--- src/rtl/cpu_ctrl_pkg.sv ---
// cpu_ctrl_pkg: shared types and encodings for the multicycle ARM-subset control unit
// Holds the FSM state type, ALU control codes, data-processing cmd codes,
// condition codes and the datapath mux select encodings.
package cpu_ctrl_pkg;

    typedef enum logic [3:0] {
        FETCH  = 4'd0,
        DECODE = 4'd1,
        MEMADR = 4'd2,
        MEMRD  = 4'd3,
        MEMWB  = 4'd4,
        MEMWR  = 4'd5,
        EXECR  = 4'd6,
        EXECI  = 4'd7,
        ALUWB  = 4'd8,
        BRANCH = 4'd9
    } state_t;

    localparam logic [2:0] ALU_ADD = 3'b000;
    localparam logic [2:0] ALU_SUB = 3'b001;
    localparam logic [2:0] ALU_AND = 3'b010;
    localparam logic [2:0] ALU_ORR = 3'b011;
    localparam logic [2:0] ALU_MOV = 3'b100;

    localparam logic [3:0] CMD_AND = 4'b0000;
    localparam logic [3:0] CMD_SUB = 4'b0010;
    localparam logic [3:0] CMD_ADD = 4'b0100;
    localparam logic [3:0] CMD_ORR = 4'b1100;
    localparam logic [3:0] CMD_MOV = 4'b1101;
    localparam logic [3:0] CMD_CMP = 4'b1010;

    localparam logic [3:0] COND_EQ = 4'b0000;
    localparam logic [3:0] COND_NE = 4'b0001;
    localparam logic [3:0] COND_CS = 4'b0010;
    localparam logic [3:0] COND_CC = 4'b0011;
    localparam logic [3:0] COND_MI = 4'b0100;
    localparam logic [3:0] COND_PL = 4'b0101;
    localparam logic [3:0] COND_VS = 4'b0110;
    localparam logic [3:0] COND_VC = 4'b0111;
    localparam logic [3:0] COND_HI = 4'b1000;
    localparam logic [3:0] COND_LS = 4'b1001;
    localparam logic [3:0] COND_GE = 4'b1010;
    localparam logic [3:0] COND_LT = 4'b1011;
    localparam logic [3:0] COND_GT = 4'b1100;
    localparam logic [3:0] COND_LE = 4'b1101;
    localparam logic [3:0] COND_AL = 4'b1110;

    localparam logic [1:0] RES_ALUOUT    = 2'b00;
    localparam logic [1:0] RES_DATA      = 2'b01;
    localparam logic [1:0] RES_ALURESULT = 2'b10;

    localparam logic [1:0] SRCB_RM   = 2'b00;
    localparam logic [1:0] SRCB_IMM  = 2'b01;
    localparam logic [1:0] SRCB_FOUR = 2'b10;

endpackage

--- src/rtl/cond_unit.sv ---
// cond_unit: NZCV flags register, ARM condition evaluation and latched condex
// Ports:
//   clk, rst          clock, synchronous active-low reset
//   cond[3:0]         instruction condition field
//   alu_flags[3:0]    NZCV from the ALU this cycle
//   flag_w[1:0]       [1]=update NZ, [0]=update CV (already qualified by aluop/S)
//   latch_condex      high in DECODE; captures the condition result for the instruction
//   condex_q          condition result held for the rest of the instruction
module cond_unit
    import cpu_ctrl_pkg::*;
(
    input  logic       clk,
    input  logic       rst,
    input  logic [3:0] cond,
    input  logic [3:0] alu_flags,
    input  logic [1:0] flag_w,
    input  logic       latch_condex,
    output logic       condex_q
);

    logic [3:0] flags_q, flags_d;
    logic       condex_d, condex;
    logic       n, z, c, v;

    assign {n, z, c, v} = flags_q;

    always_comb begin
        condex = 1'b0;
        case (cond)
            COND_EQ: condex = z;
            COND_NE: condex = ~z;
            COND_CS: condex = c;
            COND_CC: condex = ~c;
            COND_MI: condex = n;
            COND_PL: condex = ~n;
            COND_VS: condex = v;
            COND_VC: condex = ~v;
            COND_HI: condex = c & ~z;
            COND_LS: condex = ~c | z;
            COND_GE: condex = n ~^ v;
            COND_LT: condex = n ^ v;
            COND_GT: condex = ~z & (n ~^ v);
            COND_LE: condex = z | (n ^ v);
            COND_AL: condex = 1'b1;
            default: condex = 1'b0;
        endcase
        // A failed condition must leave the flags untouched.
        flags_d = flags_q;
        if (flag_w[1] & condex_q) flags_d[3:2] = alu_flags[3:2];
        if (flag_w[0] & condex_q) flags_d[1:0] = alu_flags[1:0];
        condex_d = latch_condex ? condex : condex_q;
    end

    always_ff @(posedge clk) begin
        if (!rst) begin
            flags_q  <= 4'b0000;
            condex_q <= 1'b0;
        end else begin
            flags_q  <= flags_d;
            condex_q <= condex_d;
        end
    end

endmodule

--- src/rtl/multicycle_ctrl.sv ---
// multicycle_ctrl: Moore main FSM, ALU decoder and write gating for the multicycle ARM-subset CPU
// Ports:
//   clk, rst                 clock, synchronous active-low reset
//   cond, op, funct, rd      instruction fields from the instruction register
//   alu_flags                NZCV from the ALU this cycle
//   pc_write, mem_write,
//   reg_write, ir_write      datapath write enables (forced low while rst==0)
//   adr_src, alu_src_a,
//   alu_src_b, result_src    datapath mux selects driven by the FSM state
//   imm_src, reg_src         extender / register-address selects decoded from op
//   alu_control              ALU operation
//   state_dbg                current FSM state
module multicycle_ctrl
    import cpu_ctrl_pkg::*;
#(
    parameter int PC_REG      = 15,
    parameter int RESET_STATE = 0
) (
    input  logic       clk,
    input  logic       rst,
    input  logic [3:0] cond,
    input  logic [1:0] op,
    input  logic [5:0] funct,
    input  logic [3:0] rd,
    input  logic [3:0] alu_flags,
    output logic       pc_write,
    output logic       mem_write,
    output logic       reg_write,
    output logic       ir_write,
    output logic       adr_src,
    output logic       alu_src_a,
    output logic [1:0] alu_src_b,
    output logic [1:0] result_src,
    output logic [1:0] imm_src,
    output logic [1:0] reg_src,
    output logic [2:0] alu_control,
    output logic [3:0] state_dbg
);

    state_t     state_q, state_d;
    logic       no_write_q, no_write_d, no_write;
    logic       next_pc, regw, memw, branch, aluop, irw, pcs, condex_q;
    logic [1:0] flag_w;
    logic [3:0] cmd;

    assign cmd = funct[4:1];

    always_comb begin
        state_d    = state_q;
        next_pc    = 1'b0;
        regw       = 1'b0;
        memw       = 1'b0;
        branch     = 1'b0;
        aluop      = 1'b0;
        irw        = 1'b0;
        adr_src    = 1'b0;
        alu_src_a  = 1'b0;
        alu_src_b  = SRCB_RM;
        result_src = RES_ALUOUT;
        case (state_q)
            FETCH: begin
                alu_src_a  = 1'b1;
                alu_src_b  = SRCB_FOUR;
                result_src = RES_ALURESULT;
                irw        = 1'b1;
                next_pc    = 1'b1;
                state_d    = DECODE;
            end
            DECODE: begin
                alu_src_a  = 1'b1;
                alu_src_b  = SRCB_FOUR;
                result_src = RES_ALURESULT;
                state_d    = op == 2'b01 ? MEMADR :
                             op == 2'b10 ? BRANCH :
                             op == 2'b11 ? FETCH  :
                             funct[5]    ? EXECI  : EXECR;
            end
            MEMADR: begin
                alu_src_b = SRCB_IMM;
                state_d   = funct[0] ? MEMRD : MEMWR;
            end
            MEMRD: begin
                adr_src = 1'b1;
                state_d = MEMWB;
            end
            MEMWB: begin
                result_src = RES_DATA;
                regw       = 1'b1;
                state_d    = FETCH;
            end
            MEMWR: begin
                adr_src = 1'b1;
                memw    = 1'b1;
                state_d = FETCH;
            end
            EXECR: begin
                aluop   = 1'b1;
                state_d = ALUWB;
            end
            EXECI: begin
                alu_src_b = SRCB_IMM;
                aluop     = 1'b1;
                state_d   = ALUWB;
            end
            ALUWB: begin
                regw    = 1'b1;
                state_d = FETCH;
            end
            BRANCH: begin
                alu_src_b  = SRCB_IMM;
                result_src = RES_ALURESULT;
                branch     = 1'b1;
                state_d    = FETCH;
            end
            default: state_d = FETCH;
        endcase
    end

    always_comb begin
        alu_control = ALU_ADD;
        no_write    = 1'b0;
        if (aluop) begin
            case (cmd)
                CMD_ADD: alu_control = ALU_ADD;
                CMD_SUB: alu_control = ALU_SUB;
                CMD_AND: alu_control = ALU_AND;
                CMD_ORR: alu_control = ALU_ORR;
                CMD_MOV: alu_control = ALU_MOV;
                CMD_CMP: begin
                    alu_control = ALU_SUB;
                    no_write    = 1'b1;
                end
                default: no_write = 1'b1;
            endcase
        end
        flag_w[1] = aluop & funct[0];
        flag_w[0] = aluop & funct[0] & (cmd == CMD_ADD | cmd == CMD_SUB | cmd == CMD_CMP);
        // Cleared in DECODE so a CMP's suppression never leaks into a later LDR writeback.
        no_write_d = aluop ? no_write : (state_q == DECODE) ? 1'b0 : no_write_q;
    end

    always_ff @(posedge clk) begin
        if (!rst) begin
            state_q    <= state_t'(4'(RESET_STATE));
            no_write_q <= 1'b0;
        end else begin
            state_q    <= state_d;
            no_write_q <= no_write_d;
        end
    end

    cond_unit u_cond (
        .clk          (clk),
        .rst          (rst),
        .cond         (cond),
        .alu_flags    (alu_flags),
        .flag_w       (flag_w),
        .latch_condex (state_q == DECODE),
        .condex_q     (condex_q)
    );

    assign pcs       = branch | (regw & (rd == 4'(PC_REG)));
    assign reg_write = rst & regw & condex_q & ~no_write_q;
    assign mem_write = rst & memw & condex_q;
    assign pc_write  = rst & (next_pc | (pcs & condex_q));
    assign ir_write  = rst & irw;
    assign imm_src   = op;
    assign reg_src   = {op == 2'b01, op == 2'b10};
    assign state_dbg = state_q;

endmodule
--- config.mk ---
export PLATFORM = ihp-sg13g2
export DESIGN_NAME = multicycle_ctrl
export DESIGN_NICKNAME = d
export VERILOG_FILES = /design/src/rtl/cpu_ctrl_pkg.sv /design/src/rtl/cond_unit.sv /design/src/rtl/multicycle_ctrl.sv
export SDC_FILE = /design/constraint.sdc
export NUM_CORES = 1
export LEC_CHECK = 0
export ABC_AREA = 1
export BUFFER_PORTS_ARGS = -buffer_cell sg13g2_buf_4
export CORE_MARGIN = 17
export CORE_UTILIZATION = 35
export CTS_CLUSTER_SIZE = 5
export DETAILED_ROUTE_END_ITERATION = 12
export HOLD_SLACK_MARGIN = 0.06
export MAX_ROUTING_LAYER = Metal4
export PLACE_DENSITY_LB_ADDON = 0.3
export SYNTH_ARGS = -nofsm -noshare
export SYNTH_HDL_FRONTEND = slang
export SYNTH_SLANG_ARGS = --single-unit
--- constraint.sdc ---
create_clock -name clk -period 1.1 [get_ports clk]
set_input_delay 0.275 -clock clk [delete_from_list [all_inputs] [get_ports clk]]
set_output_delay 0.275 -clock clk [all_outputs]
set_load 0.02 [all_outputs]
Word-level counts from Yosys, hierarchy flattened
Index checks and enable logic that the tools add are counted.
Word-level totals
  word-level logic and storage cells: 98
  input bits: 22
  output and inout bits: 21
  register bits after elaboration: 10
Operators by class
  equal/unequal tests: 32
  mux-type cells: 21
  reductions and logical operators: 12
  bitwise operators: 28
Operators with widths (count)
  $eq 4x4->1 const B: 13
  $eq 4x3->1 const B: 9
  $eq 4x2->1 const B: 5
  $pmux 4 s5: 1
  $and 1x1->1: 15
  $pmux 1 s15: 1
  $logic_not 4->1: 3
  $pmux 3 s4: 1
  $mux 1: 11
  $reduce_or 2->1: 5
  $mux 3: 3
  $eq 4x1->1 const B: 2
  $mux 4: 2
  $pmux 2 s2: 2
  $or 1x1->1: 6
  $reduce_or 3->1: 2
  $not 1->1: 5
  $reduce_or 5->1: 1
  $eq 2x2->1 const B: 2
  $eq 2x1->1 const B: 1
  $reduce_bool 2->1: 1
  $xnor 1x1->1: 1
  $xor 1x1->1: 1

Logic depth before layout (Yosys ltp)
Gate-level depths: netlist of run 1.
  depth after elaboration: 8
  mapped depth: 9
  gate-level depth less buffers: 9

Modules after synthesis
From an unflattened synthesis of run 1, not the netlist that was laid out.
Second synthesis, totals
  cell total of the unflattened synthesis: 144
  area, all modules: 1622.1 sq um
Modules (own cells, without submodules)
  multicycle_ctrl: cells an instance 88, sequential area each 244.9 sq um, times used 1, area each 941.7 sq um
  cond_unit: cells an instance 56, sequential area each 244.9 sq um, times used 1, area each 680.4 sq um

Worst setup path before layout of run 1
Ideal clock, no wire load.
  path type: register to output
  from: reg state_q[2] (netlist: state_dbg[2])
  to: out pc_write
  slack: -75 ps
  path buffers: 0
  required time: 825 ps
  data arrival time: 900 ps
  stages on the path, launching flop included: 6
  path through: dfrbpq_1 nor2_1 inv_1 nor3_1 a21oi_1 o21ai_1
Between the ends
  longest elaborated chain between the ends: 8
  elaborated cells on any way between the ends: 13
  those cells by class: 3 x eq/ne; 3 x mux; 5 x bitwise; 2 x reduce/logical
Ends and longest elaborated chain
  start: declaration: line multicycle_ctrl.sv:40  | state_t state_q, state_d;
  start signal: assignment: line multicycle_ctrl.sv:144  | state_q <= state_t'(4'(RESET_STATE));
  start signal: assignment: line multicycle_ctrl.sv:147  | state_q <= state_d;
  $eq 4x4->1 / $eq 4x3->1 (equally long branches): line multicycle_ctrl.sv:60  | case (state_q)
  $reduce_or 2->1 (no source line)
  $mux 1: line multicycle_ctrl.sv:60
  $and 1x1->1: line multicycle_ctrl.sv:162  | assign pcs = branch | (regw & (rd == 4'(PC_REG)));
  $or 1x1->1: line multicycle_ctrl.sv:162
  $and 1x1->1: line multicycle_ctrl.sv:165  | assign pc_write = rst & (next_pc | (pcs & condex_q));
  $or 1x1->1 (*): line multicycle_ctrl.sv:165
  $and 1x1->1 (*): line multicycle_ctrl.sv:165
  end: declaration: line multicycle_ctrl.sv:26  | output logic pc_write,
Mark *: on every way between the ends. The rest lies on a longest branch, timed or not.

Worst setup path after layout of run 1
  from: reg state_q[2] (netlist: state_dbg[2])
  to: out alu_control[1]
Between the ends
  longest elaborated chain between the ends: 4
  elaborated cells on any way between the ends: 5
  those cells by class: 2 x eq/ne; 2 x mux; 1 x reduce/logical
Ends and longest elaborated chain
  $eq 4x3->1: line multicycle_ctrl.sv:60
  $reduce_or 2->1 (no source line) (*)
  $mux 1 (*): line multicycle_ctrl.sv:60
  $mux 3 (*): line multicycle_ctrl.sv:122  | if (aluop) begin
  end: declaration: line multicycle_ctrl.sv:36  | output logic [2:0] alu_control,
Marked as above.

==> results.json, run 1 <==
{
  "finalCriticalPeriod_ps": 1260,
  "skew_ps": 11.4,
  "grt.overflow.total": 0,
  "hold_depth": 3,
  "ys_warn_count": 1,
  "max_freq_mhz": 791,
  "cp_max_fo": 4,
  "crit_arrival_ps": 990,
  "end_kind": "output port",
  "grt_start_max_net_pins": 6,
  "wl_metal2_um": 2800,
  "drive_gt1_frac": 0.417,
  "diodes": 0,
  "worstPathRequired_ps": 820,
  "slowest_delay_ps": 230,
  "die_w_um": 99.7,
  "grt_pass1_vias": 1207,
  "clkSinkCount": 10,
  "grt_pass1_wl_um": 7330,
  "hold_path_class": "input port to flop",
  "area_growth_pct": 81.2,
  "dpl.cell_count": 198,
  "nets": 252,
  "seq_area_frac_synth": 0.324,
  "drv_fanout": 0,
  "initial_core_util": 0.383,
  "path_cells": "buf_8 -> inv_4 -> nor2_2 -> nand2_2 -> buf_2 -> a21oi_2 -> buf_8",
  "dieArea_sq_um": 9940,
  "final_area_sq_um": 2740,
  "wl_metal4_um": 211,
  "drc": 0,
  "num_rows": 16,
  "reg2reg_setup_slack_ps": -60,
  "vias": 1182,
  "clock_latency_ps": 170,
  "antenna_found_initial": 0,
  "cts.reportedPaths.clkPinSlew_ps": 70,
  "hold_start": "alu_flags[2]",
  "io_pins": 43,
  "cap_violations": 0,
  "setup_violations": 16,
  "power_density_nw_per_um2": 354,
  "dr.pass1.iters": 4,
  "numCtsBuffers": 3,
  "dpl_cell_area_sq_um": 2250,
  "hold_violations": 0,
  "relSlewSlack": 0.933,
  "vias_per_cell": 5.18,
  "dp_hpwl_um": 3430,
  "drt-total-wl_um": 4820,
  "fin_crit_sh": 1.15,
  "rsz0062_at_grt": "yes",
  "slew_viol_final": 0,
  "drtIter0Drc": 103,
  "p_leak_nw": 98.7,
  "crit_type": "flop to output port",
  "stdcell_count": 228,
  "violations": "negative setup slack",
  "cts_max_level": 1,
  "fin_ws_ps": -165,
  "endpoint": "alu_control[1]",
  "reg2reg_depth": 11,
  "cts_buffer_depth": 2,
  "drtAntennaViolNets": 0,
  "gp_congestion": 0.687,
  "portBuffers": 42,
  "track_usage": 0.0946,
  "vdd_drop_max_v": 0.00369,
  "netlist-cell-type-count": 21,
  "critPathSlowestCell": "dfrbpq_2",
  "die_height_um": 99.7,
  "topRoutingLayerUsed": "Metal4",
  "r2r_end": "u_cond.flags_q[1]$_SDFFE_PN0P_",
  "worstMarginPinSlew_ps": 167,
  "wl_metal3_um": 1810,
  "wl_per_cell_um": 21.1,
  "synthCells": 139,
  "startpoint": "state_dbg[2]$_SDFF_PN0_",
  "cts_root_buf": "buf_2",
  "critPathMostFrequentCell": "buf_8",
  "r2r_start": "state_dbg[2]$_SDFF_PN0_",
  "startpoint_type": "flop",
  "tritoncts": "built",
  "synth.avg_cell_area_sq_um": 10.9,
  "netlist_area_sq_um": 1510,
  "core_area_sq_um": 3950,
  "taps": 0,
  "synth_seq_cells": 10,
  "status": "finished with violations"
}
## power by group
| part | total (mW) | switching, mW | internal, mW |
|---|---|---|---|
| Clock | 0.137 | 0.0822 | 0.0545 |
| Sequential | 0.518 | 0.00917 | 0.508 |
| Combinational | 0.316 | 0.155 | 0.161 |
| Total | 0.970 | 0.246 | 0.724 |
## timing repair
action / CTS / global route
setup buffers: 22 / 12
gates resized for setup: 34 / 19
endpoints found under the setup margin: 13 / 21
hold buffers: 0 / 0
pin swaps: 10 / 14
## cell usage after synthesis
cell,number,share of area
a21o_1,1,0.0084
a21oi_1,14,0.084
and3_2,1,0.0084
buf_1,3,0.014
dfrbpq_1,10,0.32
inv_1,24,0.086
inv_2,2,0.0096
inv_4,2,0.014
nand2_1,19,0.091
nand2_2,2,0.014
nand2b_1,2,0.012
nand3_1,13,0.078
nand3b_1,1,0.0084
nand4_1,2,0.014
nor2_1,22,0.11
nor2_2,1,0.0072
nor2b_1,3,0.018
nor3_1,6,0.036
o21ai_1,9,0.054
or2_1,1,0.0060
tiehi,1,0.0048
## layout by cell type (no fill, tap or decap)
cell type / instances
inv_1: 17
a21oi_2: 4
buf_2: 10
o21ai_1: 9
nor2b_2: 1
buf_1: 27
nand3_1: 13
buf_8: 13
a21o_1: 1
nand4_1: 2
nand2_1: 18
and3_2: 1
nand3b_1: 1
nor2b_1: 2
nor2_1: 10
dfrbpq_2: 4
inv_4: 3
nor2_2: 13
nand2_2: 3
buf_4: 33
nor3_1: 4
nor3_2: 2
or2_1: 1
inv_2: 8
dfrbpq_1: 6
nand2b_1: 2
tiehi: 10
a21oi_1: 10
## per-stage QoR
step                       util  TNS, ps  total power [mW]  hold WS [ps]  setup WS, ps
final                     0.693    -1500             0.970           270          -165
after global routing      0.693    -2860              1.02           258          -238
after CTS                 0.660     -716             0.944           269          -103
after detailed placement  0.570    -5.00             0.765           313         -5.00
after global placement    0.570        0             0.759           313          20.7
after floorplan               -        0             0.632           289          19.6
## registers in the layout, summed over array words and instances (netlist names)
signal	flops
state_dbg	4
u_cond.flags_q	4
no_write_q	1
u_cond.condex_q	1
## routing by layer
metal   vias up  GRT usage
Metal2      522      0.193
Metal4        0    0.00300
Metal5        -          -
Metal3       43     0.0897
Metal1      617          -
## final cells by class
| type | count | area (sq um) |
|---|---|---|
| Sequential cell | 10 | 497 |
| Fill cell | 214 | 1210 |
| Multi-Input combinational cell | 97 | 913 |
| Timing Repair Buffer | 80 | 1050 |
| Tie cell | 10 | 72.6 |
| Clock buffer | 3 | 27.2 |
| Inverter | 28 | 183 |
## worst min path at each step
stage                     slack [ps]                             end
final                            270  u_cond.flags_q[2]$_SDFFE_PN0P_
after global routing             260  u_cond.flags_q[2]$_SDFFE_PN0P_
after CTS                        270  u_cond.flags_q[2]$_SDFFE_PN0P_
after detailed placement         310         no_write_q$_SDFFE_PN0P_
after global placement           310         no_write_q$_SDFFE_PN0P_
after floorplan                  290         no_write_q$_SDFFE_PN0P_
## logic make-up (layout without fill, tap and decap cells)
group	Yosys count	after routing	share of synthesized area
AND/OR/NAND/NOR	73	73	0.400
buffers and inverters	31	111	0.125
other	1	10	0.00480
AO/OA/AOI/OAI	24	24	0.146
flip-flops	10	10	0.324
## critical path, delay by kind of cell (launching register included)
family	cells	cell delay, ps
buffers and inverters	4	310
AOI/OAI and AO/OA	1	80
and+or+nand+nor	2	210
DFF	1	230
Note: power is estimated with default switching activity, not from simulation.
==> run 2: changes to the inputs <==
- ABC_AREA: 1 -> 0
==> run 2 against run 1 <==
The run still ends with negative setup slack unresolved. Count of clock-buffer cells in the layout unchanged. Flip-flop and latch count unchanged. Die area increased by 0.55%. Wire length decreased by 18%. Sequential power about the same. First-iteration DRC count decreased by 32%. Sequential share of layout area increased by 2.4 points. Total power decreased by 5.6%. Hold slack improved by 6.3 ps.
==> results.json, run 2 <==
{
  "synthSimpleGateAreaFrac": 0.360,
  "wl_per_cell_um": 22.5,
  "nets": 200,
  "tritoncts": "built",
  "initial_core_util": 0.386,
  "drtIter0Drc": 70,
  "synth.area.top_cells": "dfrbpq_1, nor2_1, a21oi_1, nand2b_1, mux2_1",
  "rsz0062_at_grt": "yes",
  "synthXorXnorAreaFrac": 0.0667,
  "wl_metal4_um": 65,
  "crit_type": "flop to output port",
  "slowest_delay_ps": 220,
  "vdd_drop_max_v": 0.00486,
  "slew_viol_final": 0,
  "wl_metal2_um": 2380,
  "cts_max_level": 1,
  "fin_crit_sh": 1.13,
  "critPathSlowestCell": "dfrbpq_1",
  "finalPower_mw": 0.916,
  "cp_max_fo": 4,
  "hold_violations": 0,
  "place_ws_ps": 2.47,
  "track_usage": 0.0805,
  "cts.reportedPaths.clkPinSlew_ps": 60,
  "drive_gt1_frac": 0.375,
  "cap_violations": 0,
  "vias_per_cell": 5.45,
  "die_height_um": 100,
  "dr.pass1.iters": 4,
  "crit_arrival_ps": 970,
  "num_rows": 16,
  "p_sw_frac": 0.232,
  "power_density_nw_per_um2": 381,
  "nFillCells": 211,
  "io_pins": 43,
  "p_switching_mw": 0.213,
  "dpl.cell_count": 166,
  "seqPwrFrac": 0.564,
  "stdcell_count": 176,
  "synth_comb_area_leader": "simple AND/OR/NAND/NOR gates",
  "power.internal_mw": 0.704,
  "status": "finished with violations",
  "ys_warn_count": 1,
  "yosysTopAreaCell": "dfrbpq_1",
  "postLayoutCoreUtil": 0.609,
  "core_area_sq_um": 3950,
  "gp_congestion": 0.652,
  "startpoint_type": "flop",
  "drv_fanout": 0,
  "violations": "negative setup slack",
  "seq_area_frac_synth": 0.321,
  "fin_ws_ps": -145,
  "cts_root_buf": "buf_2",
  "cts_hold_buf": 0,
  "synth_top_area_share": 0.321,
  "grt_pass1_vias": 993,
  "clkSinkCount": 10,
  "hold_ws_ps": 277,
  "synth.area.mux_share": 0.0726,
  "drt-total-wl_um": 3960,
  "max_freq_mhz": 803,
  "diodes": 0,
  "vias": 960,
  "die_w_um": 100,
  "synth.avg_cell_area_sq_um": 13.6,
  "fin_setup_tns_ps": -927,
  "taps": 0,
  "cts_buffer_depth": 2,
  "end_kind": "output port",
  "wl_metal3_um": 1510,
  "worstMarginPinSlew_ps": 171,
  "finalCriticalPeriod_ps": 1250,
  "final_area_sq_um": 2410,
  "synthCells": 112,
  "drc": 0,
  "portBuffers": 42,
  "numCtsBuffers": 3,
  "area_growth_pct": 57.9,
  "path_cells": "nor2_1 -> nand4_1 -> o21ai_1 -> buf_4",
  "grt.overflow.total": 0,
  "mostFrequentLayoutCells": "buf_4, nor2_1, tiehi",
  "hold_path_class": "input port to flop",
  "synth_flop_cell": "dfrbpq_1",
  "netlist_area_sq_um": 1520,
  "yosys-top-cells-count": "nor2_1, dfrbpq_1, a21oi_1, nand2b_1",
  "drtAntennaViolNets": 0,
  "grt_start_max_net_pins": 8,
  "power.share.clock": 0.141,
  "layout_commonest_cell": "buf_4",
  "clock_latency_ps": 160,
  "relSlewSlack": 0.932,
  "antenna_found_initial": 0,
  "worstPathRequired_ps": 820,
  "skew_ps": 3.29,
  "p_leak_nw": 115,
  "dp_hpwl_um": 3270,
  "netlist-cell-type-count": 29,
  "synth_seq_cells": 10,
  "setup_violations": 10,
  "dieArea_sq_um": 10000,
  "dpl_cell_area_sq_um": 2230,
  "grt_pass1_wl_um": 6210,
  "synth.most_common_cell": "nor2_1",
  "combinationalPowerShare": 0.294,
  "synth_compound_area_frac": 0.110
}
run 2: final cells by class:
cell class                      instances  area [sq um]  area share
Tie cell                               10          72.6      0.0302
Sequential cell                        10           495       0.206
Multi-Input combinational cell         88           978       0.406
Inverter                                6          32.7      0.0136
Clock buffer                            3          27.2      0.0113
Timing Repair Buffer                   59           800       0.333
run 2: path summary, 6_finish.rpt:
path,start,to,slack (ps),cells past startpoint
setup / recovery,state_dbg[1]$_SDFF_PN0_,pc_write,-150,4
hold / removal,rst,u_cond.flags_q[3]$_SDFFE_PN0P_,280,2
setup reg to reg,state_dbg[1]$_SDFF_PN0_,u_cond.flags_q[1]$_SDFFE_PN0P_,30,6
hold reg to reg,no_write_q$_SDFFE_PN0P_,no_write_q$_SDFFE_PN0P_,330,2
run 2: power by group through the flow:
stage / Clock (mW) / Combinational, mW / Sequential (mW)
after floorplan: 0 / 0.124 / 0.526
after global placement: 0 / 0.243 / 0.523
after detailed placement: 0 / 0.250 / 0.523
after CTS: 0.135 / 0.266 / 0.515
after global routing: 0.154 / 0.291 / 0.517
final: 0.130 / 0.269 / 0.517
run 2: logic make-up after synthesis:
kind of cell              count (synthesis)
and+or+nand+nor                          59
AOI/OAI and AO/OA                        17
buffers and inverters                    13
DFF                                      10
xor gates and xnor gates                  7
muxes                                     5
other                                     1
run 2: worst max-delay path, delay by kind of cell, from the launching register on:
kind,cells,cell delay [ps]
and+or+nand+nor,2,290
DFF,1,220
buffers and inverters,1,140
AOI/OAI and AO/OA,1,150
run 2: routing by layer:
metal   vias to the layer above  GRT usage  share of wire
Metal2                      435      0.166           0.60
Metal3                       18     0.0765           0.38
Metal1                      507          -              -
Metal4                        0          0          0.016
Metal5                        -          -              0
run 2: timing repair:
item | in CTS | in global routing
gates resized for setup | 16 | 3
pin swaps | 8 | 5
setup endpoints to repair | 11 | 17
setup buffers | 6 | 1
==> run 3: changes to the inputs <==
- CORE_AREA: not set -> 20 20 83 86
- CORE_MARGIN: 17 -> not set
- CORE_UTILIZATION: 35 -> not set
- DIE_AREA: not set -> 0 0 103 106
==> run 3 against run 2 <==
The run still ends with negative setup slack unresolved. Wire length grew 9.9%. Largest cell class unchanged. Critical path depth grew 2. Critical endpoint is now alu_control[2]. Largest power group unchanged. Flip-flop and latch count is the same.
==> results.json, run 3 (synthesized netlist as in run 2, its figures left out) <==
{
  "status": "finished with violations",
  "violations": "negative setup slack",
  "crit_family": "simple AND/OR/NAND/NOR gates",
  "fin_setup_tns_ps": -1030,
  "vias_per_cell": 5.24,
  "cts_root_buf": "buf_2",
  "taps": 0,
  "numCtsBuffers": 3,
  "crit_type": "flop to output port",
  "dpl.cell_count": 165,
  "layout_commonest_cell": "buf_4",
  "wl_metal4_um": 124,
  "gp_congestion": 0.668,
  "wl_metal2_um": 2620,
  "num_rows": 16,
  "path_cells": "buf_8 -> nor2b_2 -> and2_1 -> buf_1 -> and4_1 -> buf_8",
  "slew_viol_final": 0,
  "critPathSlowestCell": "dfrbpq_2",
  "hold_path_class": "input port to flop",
  "cap_violations": 0,
  "postLayoutCoreUtil": 0.660,
  "diodes": 0,
  "drt-total-wl_um": 4350,
  "vdd_drop_max_v": 0.00485,
  "dp_hpwl_um": 3470,
  "cts_hold_buf": 0,
  "nets": 209,
  "p_leak_nw": 100,
  "skew_ps": 4.22,
  "drtIter0Drc": 81,
  "cts_max_level": 1,
  "place_ws_ps": -12.2,
  "critPathMostFrequentCell": "buf_8",
  "grt_pass1_wl_um": 6560,
  "core_area_sq_um": 3770,
  "startpoint_type": "flop",
  "die_w_um": 103,
  "initial_core_util": 0.404,
  "grt_start_max_net_pins": 9,
  "mostFrequentLayoutCells": "buf_4, buf_1, tiehi",
  "fin_ws_ps": -175,
  "nFillCells": 199,
  "cts.reportedPaths.clkPinSlew_ps": 60,
  "clock_latency_ps": 160,
  "rsz0062_at_grt": "yes",
  "relSlewSlack": 0.915,
  "io_pins": 43,
  "end_kind": "output port",
  "slowest_delay_ps": 230,
  "dieArea_sq_um": 10900,
  "grt_pass1_vias": 1006,
  "stdcell_count": 185,
  "drive_gt1_frac": 0.373,
  "crit_buf_inv": 3,
  "worstPathRequired_ps": 820,
  "tritoncts": "built",
  "topRoutingLayerUsed": "Metal4",
  "grt.overflow.total": 0,
  "max_freq_mhz": 785,
  "wl_per_cell_um": 23.5,
  "cts_buffer_depth": 2,
  "hold_violations": 0,
  "worstMarginPinSlew_ps": 213,
  "antenna_found_initial": 0,
  "vias": 970,
  "portBuffers": 42,
  "drtAntennaViolNets": 0,
  "dr.pass1.iters": 4,
  "hold_ws_ps": 270,
  "finalCriticalPeriod_ps": 1270,
  "wl_metal3_um": 1610,
  "final_area_sq_um": 2490,
  "cp_max_fo": 5,
  "setup_violations": 12,
  "drc": 0,
  "fin_crit_sh": 1.16,
  "area_growth_pct": 63.3,
  "power_density_nw_per_um2": 369,
  "drv_fanout": 0,
  "track_usage": 0.0790,
  "dpl_cell_area_sq_um": 2220,
  "finalPower_mw": 0.919,
  "crit_arrival_ps": 1000,
  "clkSinkCount": 10,
  "die_height_um": 106
}
## run 3: changes by cell type in the layout (fill, tap and decap cells not counted), sizes merged
cell  change
buf       +9
## run 3: routing by layer
metal	up-vias	global-route usage
Metal1	527	-
Metal3	24	0.0744
Metal4	0	0
Metal2	419	0.165
Metal5	-	-
## run 3: power breakdown
part	switching [mW]	internal, mW
combinational	0.129	0.142
sequential	0.0103	0.507
clock	0.0770	0.0544
total	0.216	0.703
## run 3: area by class of cell
cell class,count,area [sq um],share of cell area
clock buffer,3,27.2,0.0109
inverter,6,32.7,0.0131
multi-input combinational,88,978,0.393
sequential,10,495,0.199
tie,10,72.6,0.0292
timing repair buffer,68,884,0.355
## run 3: path summary, 6_finish.rpt
kind / slack [ps] / from / end / cells after the start
setup / recovery: -170 / state_dbg[3]$_SDFF_PN0_ / alu_control[2] / 6
setup reg to reg: -60 / state_dbg[3]$_SDFF_PN0_ / state_dbg[3]$_SDFF_PN0_ / 12
hold / removal: 270 / rst / u_cond.flags_q[2]$_SDFFE_PN0P_ / 2
hold reg to reg: 350 / u_cond.flags_q[1]$_SDFFE_PN0P_ / u_cond.flags_q[1]$_SDFFE_PN0P_ / 2
## run 3: timing repair
| item | CTS | global route |
|---|---|---|
| setup endpoints to repair | 10 | 19 |
| resized for setup | 11 | 12 |
| pin swaps | 6 | 8 |
| gates cloned | 0 | 0 |
| setup buffers | 13 | 5 |
